### src/rtl/alu_exec.sv
// -----------------------------------------------------------------------------
// alu_exec -- handshake-driven ALU execution unit
//
// Purpose:
//   Accepts one ALU operation per request on a valid/ready handshake.
//   Single-cycle operations produce a registered result in the following cycle.
//   The optional unsigned multiply runs one shift-add iteration per cycle.
//   Opcode and operands are sampled only on the accepting edge.
//
// Configuration macro:
//   ALU_EXEC_MUL_EN : when defined, opcode 4'b1000 (MUL) is implemented as a
//                     WIDTH-iteration shift-add multiply through the EXEC
//                     state. When undefined, the multiplier and EXEC logic
//                     are omitted, and 4'b1000 behaves as an undefined code.
//
// Ports:
//   i_clk        in   1      clock, rising edge
//   i_rst        in   1      synchronous active-high reset
//   i_valid      in   1      request, accepted when o_ready is high
//   o_ready      out  1      can accept a request this cycle (low in EXEC)
//   i_aluControl in   4      operation code
//   i_srcA       in   WIDTH  operand A
//   i_srcB       in   WIDTH  operand B
//   o_valid      out  1      result valid (high only in DONE)
//   o_result     out  WIDTH  result, held while o_valid is low
//   o_zero       out  1      o_result == 0
//   o_overflow   out  1      signed overflow for ADD/SUB, else 0
// -----------------------------------------------------------------------------
module alu_exec #(
  parameter int WIDTH = 32
) (
  input  logic             i_clk,
  input  logic             i_rst,
  input  logic             i_valid,
  output logic             o_ready,
  input  logic [3:0]       i_aluControl,
  input  logic [WIDTH-1:0] i_srcA,
  input  logic [WIDTH-1:0] i_srcB,
  output logic             o_valid,
  output logic [WIDTH-1:0] o_result,
  output logic             o_zero,
  output logic             o_overflow
);

  localparam logic [3:0] OP_AND = 4'b0000;
  localparam logic [3:0] OP_OR  = 4'b0001;
  localparam logic [3:0] OP_ADD = 4'b0010;
  localparam logic [3:0] OP_SUB = 4'b0110;
  localparam logic [3:0] OP_SLT = 4'b0111;
  localparam logic [3:0] OP_NOR = 4'b1100;

  typedef enum logic [1:0] {
    IDLE = 2'd0,
    EXEC = 2'd1,
    DONE = 2'd2
  } state_t;

  state_t r_state;
  state_t w_state_next;

  logic             w_accept;
  logic             w_alu_load;
  logic [WIDTH-1:0] w_sum;
  logic [WIDTH-1:0] w_diff;
  logic [WIDTH-1:0] w_res;
  logic             w_ovf;
  logic             w_lt;

  logic [WIDTH-1:0] r_result;
  logic             r_zero;
  logic             r_ovf;

  assign o_ready    = (r_state != EXEC);
  assign o_valid    = (r_state == DONE);
  assign o_result   = r_result;
  assign o_zero     = r_zero;
  assign o_overflow = r_ovf;

  assign w_accept = i_valid && o_ready;

  // Single-cycle datapath, evaluated on the live inputs. The result is only
  // consumed on the accepting edge, so later input changes have no effect.
  assign w_sum  = i_srcA + i_srcB;
  assign w_diff = i_srcA - i_srcB;
  assign w_lt   = ($signed(i_srcA) < $signed(i_srcB));

  always_comb begin
    w_res = '0;
    w_ovf = 1'b0;
    case (i_aluControl)
      OP_AND: w_res = i_srcA & i_srcB;
      OP_OR:  w_res = i_srcA | i_srcB;
      OP_NOR: w_res = ~(i_srcA | i_srcB);
      OP_ADD: begin
        w_res = w_sum;
        // Like-signed operands whose sum flips sign.
        w_ovf = (i_srcA[WIDTH-1] == i_srcB[WIDTH-1]) &&
                (w_sum[WIDTH-1] != i_srcA[WIDTH-1]);
      end
      OP_SUB: begin
        w_res = w_diff;
        // Unlike-signed operands whose difference differs in sign from A.
        w_ovf = (i_srcA[WIDTH-1] != i_srcB[WIDTH-1]) &&
                (w_diff[WIDTH-1] != i_srcA[WIDTH-1]);
      end
      OP_SLT: w_res = {{(WIDTH-1){1'b0}}, w_lt};
      default: begin
        w_res = '0;
        w_ovf = 1'b0;
      end
    endcase
  end

`ifdef ALU_EXEC_MUL_EN
  localparam logic [3:0] OP_MUL = 4'b1000;
  localparam int         CW     = (WIDTH > 1) ? $clog2(WIDTH) : 1;

  logic             w_is_mul;
  logic             w_mul_last;
  logic [WIDTH-1:0] w_acc_next;
  logic [CW-1:0]    r_cnt;
  logic [WIDTH-1:0] r_mcand;
  logic [WIDTH-1:0] r_mplier;
  logic [WIDTH-1:0] r_acc;

  assign w_is_mul   = (i_aluControl == OP_MUL);
  assign w_alu_load = w_accept && !w_is_mul;
  // Only the low WIDTH product bits are kept, so the accumulator and the
  // left-shifting multiplicand never need more than WIDTH bits.
  assign w_acc_next = r_mplier[0] ? (r_acc + r_mcand) : r_acc;
  assign w_mul_last = (r_cnt == CW'(WIDTH - 1));
`else
  assign w_alu_load = w_accept;
`endif

  // Next-state logic
  always_comb begin
    w_state_next = r_state;
    case (r_state)
      IDLE, DONE: begin
        if (w_accept) begin
`ifdef ALU_EXEC_MUL_EN
          w_state_next = w_is_mul ? EXEC : DONE;
`else
          w_state_next = DONE;
`endif
        end else begin
          w_state_next = IDLE;
        end
      end
`ifdef ALU_EXEC_MUL_EN
      EXEC: begin
        // i_valid is ignored here: o_ready is low, so w_accept cannot fire.
        if (w_mul_last) begin
          w_state_next = DONE;
        end
      end
`endif
      default: w_state_next = IDLE;
    endcase
  end

  always_ff @(posedge i_clk) begin
    if (i_rst) begin
      r_state <= IDLE;
    end else begin
      r_state <= w_state_next;
    end
  end

  // Result registers and multiplier datapath
  always_ff @(posedge i_clk) begin
    if (i_rst) begin
      r_result <= '0;
      r_zero   <= 1'b1;
      r_ovf    <= 1'b0;
`ifdef ALU_EXEC_MUL_EN
      r_cnt    <= '0;
      r_mcand  <= '0;
      r_mplier <= '0;
      r_acc    <= '0;
`endif
    end else begin
      if (w_alu_load) begin
        r_result <= w_res;
        r_zero   <= (w_res == '0);
        r_ovf    <= w_ovf;
      end
`ifdef ALU_EXEC_MUL_EN
      if (w_accept && w_is_mul) begin
        r_mcand  <= i_srcB;
        r_mplier <= i_srcA;
        r_acc    <= '0;
        r_cnt    <= '0;
      end else if (r_state == EXEC) begin
        r_acc    <= w_acc_next;
        r_mcand  <= r_mcand << 1;
        r_mplier <= r_mplier >> 1;
        r_cnt    <= r_cnt + 1'b1;
        // The visible result only changes when the product is complete.
        if (w_mul_last) begin
          r_result <= w_acc_next;
          r_zero   <= (w_acc_next == '0);
          r_ovf    <= 1'b0;
        end
      end
`endif
    end
  end

endmodule

### config.mk
export PLATFORM = ihp-sg13g2
export DESIGN_NAME = alu_exec
export DESIGN_NICKNAME = d
export VERILOG_FILES = /design/src/rtl/alu_exec.sv
export SDC_FILE = /design/constraint.sdc
export NUM_CORES = 1
export LEC_CHECK = 0
export BUFFER_PORTS_ARGS = -buffer_cell sg13g2_buf_2
export CORE_MARGIN = 17
export CORE_UTILIZATION = 40
export CTS_CLUSTER_SIZE = 8
export DETAILED_ROUTE_END_ITERATION = 8
export GPL_TIMING_DRIVEN = 0
export PLACE_DENSITY_LB_ADDON = 0.25
export SLEW_MARGIN = 20
export SYNTH_ARGS = -nofsm -noshare
export SYNTH_HDL_FRONTEND = slang
export SYNTH_SLANG_ARGS = --single-unit
### constraint.sdc
create_clock -name i_clk -period 3.61 [get_ports i_clk]
set_input_delay 0.361 -clock i_clk [delete_from_list [all_inputs] [get_ports i_clk]]
set_output_delay 0.361 -clock i_clk [all_outputs]
set_load 0.05 [all_outputs]
# --- Word level (Yosys, flattened, before mapping) ---
# Cells that the tools add are included.
op_classes:
  add_sub_neg: 2
  n_lt_le_gt_ge: 1
  eq_ne: 11
  muxes: 3
  n_bitwise: 4
  reduce_logical: 8
op_table:
  columns: ["cell", "count"]
  rows:
  - ["$pmux 32 s6", 1]
  - ["$add 32x32->32", 1]
  - ["$and 32x32->32", 1]
  - ["$logic_not 32->1", 1]
  - ["$lt 32x32->1", 1]
  - ["$not 32->32", 1]
  - ["$or 32x32->32", 1]
  - ["$sub 32x32->32", 1]
  - ["$eq 4x3->1 const B", 2]
  - ["$eq 4x1->1 const B", 1]
  - ["$eq 4x2->1 const B", 1]
  - ["$eq 4x4->1 const B", 1]
  - ["$logic_not 4->1", 1]
  - ["$reduce_or 2->1", 2]
  - ["$logic_and 1x1->1", 3]
  - ["$ne 1x1->1", 3]
  - ["$eq 2x2->1 const B", 1]
  - ["$logic_not 2->1", 1]
  - ["$mux 2", 1]
  - ["$ne 2x1->1 const B", 1]
  - ["$pmux 1 s2", 1]
  - ["$eq 1x1->1", 1]
  - ["$not 1->1", 1]
word_totals:
  reg_bits: 36
  inputBits: 71
  output_inout_bits: 36

# --- Depth between registers and ports, before layout ---
# Gate-level depths: netlist of run 1.
depth:
  word_depth: 4
  ltp_mapped: 18
  mapped_depth_nobuf: 14

# --- Worst setup path after synthesis of run 1 ---
# No wires, ideal clock.
synth_path:
  path_type: "input port to flip-flop"
  start: "input port i_srcA[11]"
  end: "register r_zero, in the netlist o_zero"
  t_arrival_ns: 2.511
  t_required_ns: 3.481
  path_slack_ns: 0.970
  stages: 17
  n_path_buf: 3
  cell_sequence: "buf_4 > and2_1 > buf_2 > a221oi_1 > and4_1 > a221oi_1 > buf_4 > a221oi_1 > nor4_1 > nor4_2 > a21oi_2 > a22oi_1 > mux2_1 > a221oi_1 > and2_1 > nand4_1 > o21ai_1"
synth_between:
  elab_chain_cells: 4
  word_cells_on_any_way: 8
  classes_between: "add/sub: 2; order compare: 1; mux: 1; bitwise: 3; reduce/logical: 1"
synth_rtl:
  columns: ["item", "line", "text"]
  rows:
  - ["start: declaration", "37", "input logic [WIDTH-1:0] i_srcA,"]
  - ["parallel branches: the longest is 2 deep, another holds $sub 32x32->32", null, null]
  - ["$pmux 32 s6 *", "90", "case (i_aluControl)"]
  - ["$logic_not 32->1 *", "186", "r_zero <= (w_res == '0);"]
  - ["end signal: assignment", "186", null]
  - ["end: declaration", "70", "logic r_zero;"]
# Every way passes the cells marked *.
# A chain may end at the register's enable or synchronous reset.

# --- Worst setup path after layout of run 1 ---
layout_path:
  start: "input port i_aluControl[2]"
  end: "register r_zero, in the netlist o_zero"
layout_between:
  elab_chain_cells: 3
  word_cells_on_any_way: 8
  classes_between: "eq/ne: 5; mux: 1; reduce/logical: 2"
layout_rtl:
  columns: ["item", "line", "text"]
  rows:
  - ["start: declaration", "36", "input logic [3:0] i_aluControl,"]
  - ["$eq 4x3->1, or another cell as far along", "90", null]
  - ["$pmux 32 s6 *", "90", null]
  - ["$logic_not 32->1 *", "186", null]
# Every way passes the cells marked *; elsewhere a longest branch is shown, timed or not.

==> results of run 1 <==
## kinds of logic (layout without fill, tap and decap cells)
kind of cell           count (synthesis)  count (layout)  synth area share [%]
AND/OR/NAND/NOR                      514             514                  38.0
AO/OA/AOI/OAI                        329             329                  28.5
buffers and inverters                173             314                  11.7
XOR/XNOR                              44              44                  5.29
flip-flops                            35              35                  14.2
multiplexers                          15              15                  2.25
other                                  1              36                0.0601
## what timing repair did
action                                  in CTS  in global routing
gates resized for setup                      0                  1
setup buffers                                0                  2
endpoints found under the setup margin       0                  1
## layer usage
metal / part of all wire [%] / GRT usage [%]
Metal4: 6.7 / 0.504
Metal3: 48 / 18.6
Metal5: 0.14 / 0
Metal2: 45 / 25.5
## worst max-delay path, delay by kind of cell
kind | cells | cell delay [ns]
AO/OA/AOI/OAI | 3 | 0.48
XOR/XNOR | 1 | 0.10
AND/OR/NAND/NOR | 5 | 0.98
buffers and inverters | 9 | 1.47
## layout make-up
type | count | area share (%)
multi-input combinational | 902 | 65.7
sequential | 35 | 12.6
buffer | 115 | 8.10
timing repair buffer | 127 | 7.58
inverter | 58 | 2.32
tie | 36 | 1.92
clock buffer | 9 | 1.56
clock inverter | 5 | 0.200
## worst max path at each step
stage / startpoint / slack (ns) / end
2_1_floorplan: i_srcA[11] / 0.97 / o_zero
3_3_place_gp: i_srcA[2] / 0.13 / o_zero
3_5_place_dp: i_srcA[2] / -0.02 / o_zero
4_1_cts: i_srcA[2] / 0.17 / o_zero
5_1_grt: i_srcA[2] / 0.005 / o_zero
6_report: i_aluControl[2] / 0.26 / o_zero
## power groups by stage
stage | registers, W | logic [W] | clock network (W)
after floorplan | 0.000597 | 0.000408 | 0
after global placement | 0.000564 | 0.000580 | 0
after detailed placement | 0.000565 | 0.000605 | 0
after CTS | 0.000560 | 0.000607 | 0.000303
after global routing | 0.000562 | 0.000679 | 0.000321
final | 0.000560 | 0.000619 | 0.000300
## flip-flops by register name, summed over array words and instances (netlist names)
signal and count:
o_overflow 1, r_state 1, o_zero 1, o_result 32
## through the flow
step	setup slack (ns)	utilization [%]	TNS, ns	power, W	hold slack, ns
global route	0.00527	46.2	0	0.00156	0.326
floorplan	0.970	-	0	0.00100	0.428
global placement	0.130	43.6	0	0.00114	0.301
finish	0.257	46.2	0	0.00148	0.301
detailed placement	-0.0178	45.3	-0.0178	0.00117	0.297
CTS	0.167	46.1	0	0.00147	0.304
## Yosys cell counts
library cell / n
nor4_1: 29
buf_4: 20
a221oi_1: 53
or4_1: 11
nor2_1: 132
buf_8: 2
nand3_1: 43
a22oi_1: 37
nand2b_2: 1
nor4_2: 6
buf_16: 1
mux2_1: 15
xnor2_1: 34
nand2b_1: 37
nor2b_1: 31
or3_1: 7
buf_2: 29
a21o_1: 19
nand4_1: 13
o21ai_1: 128
and3_1: 6
a21oi_2: 6
nor3_2: 1
nor3_1: 36
or2_1: 16
buf_1: 63
and4_1: 7
nand3b_1: 7
and2_1: 36
tiehi: 1
nand2_1: 94
nand2_2: 1
inv_1: 58
xor2_1: 10
dfrbpq_1: 35
a21oi_1: 86
==> out/qor.yml, run 1 <==
nets: 1355
hp-class: "register to register"
skew_ns: 0
drc: 0
clkPwrFrac_pct: 20.3
ant_nets: 0
p_int_w: 0.000967
fp.coreArea_um2: 29500
p_sw_share_pct: 34.6
seq_power_share_pct: 37.9
pwr-share-comb_pct: 41.8
path_cells: "buf_2, buf_1, buf_1, buf_1, buf_1, buf_1, buf_1, buf_1, buf_1, o21ai_1, nor4_1, xnor2_1, a221oi_1, nand4_1, or4_1, nor4_1, nand4_1, o21ai_1"
tap_cells: 0
synth_area_um2: 12100
r2r_cells: 3
ios: 107
hp-start: "o_result[16]"
drtIter0Drc: 602
r2r_end: "o_result[12]"
vias: 8606
cp_slowest_cell: "a221oi_1"
clkTransAtPathRegs_ns: 0.03
seq_area_frac_synth_pct: 14.2
path_class: "input port to register"
floorplan.initialDensity_pct: 41.0
yosysWarnings: 1
maxSlewHeadroom_pct: 83.0
cellPowerDensity_nw_per_um2: 109
placed_cell_area_um2: 13300
antenna_cells: 0
grt_overflow: 0
worstHoldEndpoint: "o_result[16]"
grt_pass1_wl_um: 55100
rows: 45
ys_ff_latch: 35
grt_max_degree: 9
gp_congestion: 0.509
worstReg2RegStart: "o_result[12]"
fanout_violations: 0
min_period_ns: 3.35
final_cell_mix: "buf_1 (132), nor2_1 (132), o21ai_1 (128)"
antenna_found_initial: 0
wl_metal4_um: 2420
clock_sinks: 35
yosys-top-cells-area: "dfrbpq_1 (14%), o21ai_1 (9.6%), nor2_1 (7.9%)"
cp-start-kind: "input port"
drv_cap: 0
drv_slew: 0
grt_usage_pct: 11.0
path_max_fanout: 8
critPathMaxStageDelay_ns: 0.26
first_pass_iters: 5
clockBufferDepth: 2
rsz0062_at_grt: "no"
holdBufCountCts: 0
switchingPower_w: 0.000512
fmax_mhz: 298
yosys.area.top_type_share_pct: 14.2
die_w_um: 208
drive_above_1_share_pct: 10.5
synth_top_area_cell: "dfrbpq_1"
fill_cells: 1993
routedLengthmetal2_um: 16400
clk_latency_ns: 0.17
leakage_nw: 1020
place_inst: 1271
crit_top_cell: "buf_1"
hold_viol_final: 0
numCtsBuffers: 9
dieArea_um2: 43200
route.metal3.wl_um: 17300
reg2reg_slack_ns: 3.05
cp.required_ns: 3.65
grt_pass1_vias: 8335
final_cell_area_um2: 13600
io_buffers: 57
multiInputGateArea_um2: 8950
cts_tree: "built"
wl_per_cell_um: 28.1
setup_viol: 0
irDropWorstVdd_mv: 2.22
routed_wl_um: 36200
area_growth_pct: 12.7
worstHoldPathCells: 2
crit_arrival_ns: 3.39
register_area_um2: 1710
dp_hpwl_um: 30200
die_y_um: 208
avgSynthCellArea_um2: 10.9
endpoint_kind: "register"
fin_cells: 1287
viasPerCell: 6.69
outcome: "finished, final reports clean"
synth.distinct_cells: 36
root_buffer: "buf_8"
synth_cells: 1111
finalCritPeriodShare_pct: 92.9
worstMarginPinSlew_ns: 0.427
h-tree-depth: 3
(Power assumes the default switching activity.)
==> run 2, diff against run 1 <==
--- a/config.mk
+++ b/config.mk
@@ -5,7 +5,7 @@
 export SDC_FILE = /design/constraint.sdc
 export NUM_CORES = 1
 export LEC_CHECK = 0
-export BUFFER_PORTS_ARGS = -buffer_cell sg13g2_buf_2
+export BUFFER_PORTS_ARGS = -buffer_cell sg13g2_buf_1
 export CORE_MARGIN = 17
 export CORE_UTILIZATION = 40
 export CTS_CLUSTER_SIZE = 8
==> constraint.sdc (replaced) <==
create_clock -name i_clk -period 4.28 [get_ports i_clk]
set_input_delay 0.428 -clock i_clk [delete_from_list [all_inputs] [get_ports i_clk]]
set_output_delay 0.428 -clock i_clk [all_outputs]
set_load 0.05 [all_outputs]
==> out/qor.yml, run 2 (synthesis results as in run 1) <==
fanout_violations: 0
grt.busiest_layer: "Metal2"
fp.coreArea_um2: 29500
switchingPower_w: 0.000431
root_buffer: "buf_8"
metal3_usage_pct: 18.6
endpoint_kind: "register"
antenna_found_initial: 0
finalCritPeriodShare_pct: 84.1
p_int_w: 0.000808
cp_slowest_cell: "nor4_1"
crit_top_cell: "nand4_1"
grt_usage_pct: 10.9
rows: 45
grt_pass1_wl_um: 54100
dp_hpwl_um: 29900
hold_viol_final: 0
cts_tree: "built"
gp_congestion: 0.507
outcome: "finished, final reports clean"
cellPowerDensity_nw_per_um2: 91.9
holdBufCountCts: 0
drc: 0
antenna_cells: 0
grtUsagemetal2_pct: 25.2
wl_per_cell_um: 27.9
clkPwrFrac_pct: 20.5
drv_cap: 0
first_pass_iters: 5
route.metal3.wl_um: 17300
clkTransAtPathRegs_ns: 0.03
routedLengthmetal2_um: 16500
io_buffers: 57
cts_resized: 0
seq_power_share_pct: 38.1
crit_arrival_ns: 3.64
grt_overflow: 0
drv_slew: 0
worstMarginPinSlew_ns: 0.455
critPathMaxStageDelay_ns: 0.28
setup_slack_ns: 0.680
nets: 1353
routed_wl_um: 35800
die_w_um: 208
area_growth_pct: 11.6
skew_ns: 0
path_max_fanout: 8
p_sw_share_pct: 34.7
floorplan.initialDensity_pct: 41.0
ios: 107
clock_sinks: 35
postCtsSetupRepairBufs: 0
critical_path_buf_inv_count: 4
rsz0062_at_grt: "no"
finalSetupTns_ns: 0
pre_cts_ws_ns: 0.547
drtIter0Drc: 565
irDropWorstVdd_mv: 1.42
tap_cells: 0
clk_latency_ns: 0.17
cp-start-kind: "input port"
min_period_ns: 3.60
grt_pass1_vias: 8130
cp.required_ns: 4.32
setup_viol: 0
grtUsagemetal4_pct: 0.349
leakage_nw: 1030
wl_metal4_um: 2070
clockBufferDepth: 2
pwr-share-comb_pct: 41.4
path_cells: "buf_1, buf_4, buf_1, a21oi_1, o21ai_1, a22oi_1, a221oi_1, buf_4, or3_1, and3_1, nand4_1, nor4_1, and4_1, nand4_1, or4_1, nor4_1, nand4_1, o21ai_1"
path_class: "input port to register"
viasPerCell: 6.66
numCtsBuffers: 9
hp-class: "register to register"
final_cell_mix: "buf_1 (188), nor2_1 (132), o21ai_1 (128)"
ant_nets: 0
h-tree-depth: 3
p_total_w: 0.00124
maxSlewHeadroom_pct: 81.8
drive_above_1_share_pct: 5.91
grt_max_degree: 9
die_y_um: 208
cp_top_family: "simple AND/OR/NAND/NOR gates"
dieArea_um2: 43200
layout_commonest_cell: "buf_1"
largest_reg_flops: 32
fmax_mhz: 278
vias: 8556
[run 2: changes by cell type in the layout (fill, tap and decap cells not counted)]
cell and delta:
buf_2 -57, buf_1 +56, buf_4 -1, nor4_1 +1, nor4_2 -1
[run 2: power groups by stage]
stage               Sequential [W]  Clock [W]  Combinational [W]
floorplan                 0.000503          0           0.000344
global placement          0.000476          0           0.000483
detailed placement        0.000476          0           0.000503
CTS                       0.000472   0.000256           0.000505
global route              0.000474   0.000270           0.000562
finish                    0.000472   0.000254           0.000513
[run 2: final timing paths]
path | startpoint | endpoint | slack, ns | cells past startpoint
hold reg to reg | o_result[22] | o_result[22] | 0.31 | 2
setup / recovery | i_srcA[2] | o_zero | 0.68 | 18
setup reg to reg | o_result[18] | o_result[18] | 3.73 | 3
hold / removal | o_result[22] | o_result[22] | 0.31 | 2
[run 2: metrics by stage]
step	hold WS (ns)	instance area [µm²]	std cells	utilization, %
after CTS	0.308	13500	1285	45.7
after global placement	0.301	12800	1203	43.3
after global routing	0.326	13500	1285	45.7
final	0.307	13500	1285	45.7
after detailed placement	0.303	13200	1271	44.9
after floorplan	0.428	12300	1146	-
[run 2: worst register-to-register path, stage by stage, from the launching register on]
cell and delay [ns]:
dfrbpq_1 0.22, nor2_1 0.05, a21oi_1 0.07, and2_1 0.09
[run 2: final cells by class]
class | instances | area (µm²)
plain buffers | 115 | 1100
clock inverters | 5 | 27.2
repair buffers | 125 | 907
flip-flops and latches | 35 | 1710
inverters | 58 | 316
fillers | 1964 | 16000
clock buffers | 9 | 212
multi-input cells | 902 | 8940
tie cells | 36 | 261
[run 2: layer usage]
metal	up-vias	share of wire, %
Metal5	-	0.075
Metal4	4	5.8
Metal3	317	48
Metal2	3972	46
Metal1	4263	-
==> run 3, diff against run 2 <==
==> constraint.sdc (replaced) <==
create_clock -name i_clk -period 3.5 [get_ports i_clk]
set_input_delay 0.35 -clock i_clk [delete_from_list [all_inputs] [get_ports i_clk]]
set_output_delay 0.35 -clock i_clk [all_outputs]
set_load 0.05 [all_outputs]
==> out/qor.yml, run 3 (synthesis results as in run 1) <==
whs_ns: 0.307
clkTransAtPathRegs_ns: 0.03
skew_ns: 0
pre_cts_ws_ns: -0.155
grt_pass1_vias: 8130
final_cell_mix: "buf_1 (188), nor2_1 (132), o21ai_1 (128)"
cts_tree: "built"
vias: 8612
placed_cell_area_um2: 13200
rsz0062_at_grt: "no"
numCtsBuffers: 9
drtIter0Drc: 555
finalCritPeriodShare_pct: 93.4
pwr-share-comb_pct: 41.7
clockBufferDepth: 2
endpoint_kind: "register"
area_growth_pct: 12.5
rows: 45
tap_cells: 0
hp-class: "register to register"
dieArea_um2: 43200
maxSlewHeadroom_pct: 82.3
irDropWorstVdd_mv: 1.73
die_y_um: 208
cp-start-kind: "input port"
setup_viol: 0
clock_sinks: 35
p_total_w: 0.00152
drv_cap: 0
dp_hpwl_um: 29900
layout_commonest_cell: "buf_1"
nets: 1359
drive_above_1_share_pct: 6.66
p_int_w: 0.000992
outcome: "finished, final reports clean"
crit_arrival_ns: 3.31
viasPerCell: 6.67
leakage_nw: 1030
cp.required_ns: 3.54
drc: 0
critPathLaunch: "i_srcA[2]"
fill_cells: 1959
path_max_fanout: 8
utilization_pct: 46.1
p_sw_share_pct: 34.7
register_area_um2: 1710
wl_per_cell_um: 27.8
final_cell_area_um2: 13600
path_class: "input port to register"
fp.coreArea_um2: 29500
root_buffer: "buf_8"
clkPwrFrac_pct: 20.4
fmax_mhz: 306
die_w_um: 208
ios: 107
ant_nets: 0
worstReg2RegStart: "o_result[18]"
switchingPower_w: 0.000528
grt_overflow: 0
setup_slack_ns: 0.232
floorplan.initialDensity_pct: 41.0
seq_power_share_pct: 37.9
holdBufCountCts: 0
clk_latency_ns: 0.17
fanout_violations: 0
largest_reg_flops: 32
grt_usage_pct: 10.9
grt_max_degree: 9
h-tree-depth: 3
routed_wl_um: 35900
gp_congestion: 0.507
antenna_cells: 0
antenna_found_initial: 0
first_pass_iters: 5
min_period_ns: 3.27
drv_slew: 0
hp-start: "o_result[22]"
grt_pass1_wl_um: 54100
io_buffers: 57
reg2reg_slack_ns: 2.96
cellPowerDensity_nw_per_um2: 112
hold_viol_final: 0
worstMarginPinSlew_ns: 0.444
multiInputGateArea_um2: 8990
run 3: area by class of cell:
cell class                 count  area share, %
multi-input combinational    902           66.1
tie                           36           1.92
buffer                       115           8.12
clock buffer                   9           1.56
inverter                      58           2.32
timing repair buffer         131           7.15
sequential                    35           12.6
clock inverter                 5          0.200
run 3: per-stage QoR:
step                TNS, ns  instances
finish                    0       1291
global route              0       1291
CTS                       0       1285
detailed placement   -0.155       1271
global placement          0       1203
floorplan                 0       1146
run 3: path summary, 6_finish.rpt:
kind                  end  cells after the start
max reg2reg  o_result[18]                      3
min reg2reg  o_result[22]                      2
min          o_result[22]                      2
max                o_zero                     19
run 3: layer usage:
layer	wire (µm)	vias up	track usage, %
Metal3	17300	346	18.6
Metal5	44	-	0
Metal4	2300	8	0.349
Metal2	16300	3983	25.2
Metal1	-	4275	-
run 3: timing repair:
action	in CTS	in global routing
setup buffers	0	6
resized for setup	0	7
setup endpoints to repair	0	2
run 3: worst max-delay path: stages:
cell and delay [ns]:
buf_1 0.07, buf_4 0.10, buf_1 0.16, a21oi_1 0.10, o21ai_1 0.23, a22oi_1 0.13, buf_4 0.11, a221oi_1 0.22
buf_4 0.19, a221oi_1 0.16, nor4_1 0.26, nor4_2 0.13, a21oi_2 0.13, a221oi_1 0.12, nor4_2 0.24, mux2_1 0.21
a221oi_1 0.21, nand2b_1 0.10, o21ai_1 0.09
run 3: power groups by stage:
| stage | Combinational, W | Clock [W] | Sequential (W) |
|---|---|---|---|
| after floorplan | 0.000421 | 0 | 0.000616 |
| after global placement | 0.000590 | 0 | 0.000582 |
| after detailed placement | 0.000614 | 0 | 0.000582 |
| after CTS | 0.000617 | 0.000314 | 0.000578 |
| after global routing | 0.000694 | 0.000331 | 0.000579 |
| final | 0.000634 | 0.000311 | 0.000577 |
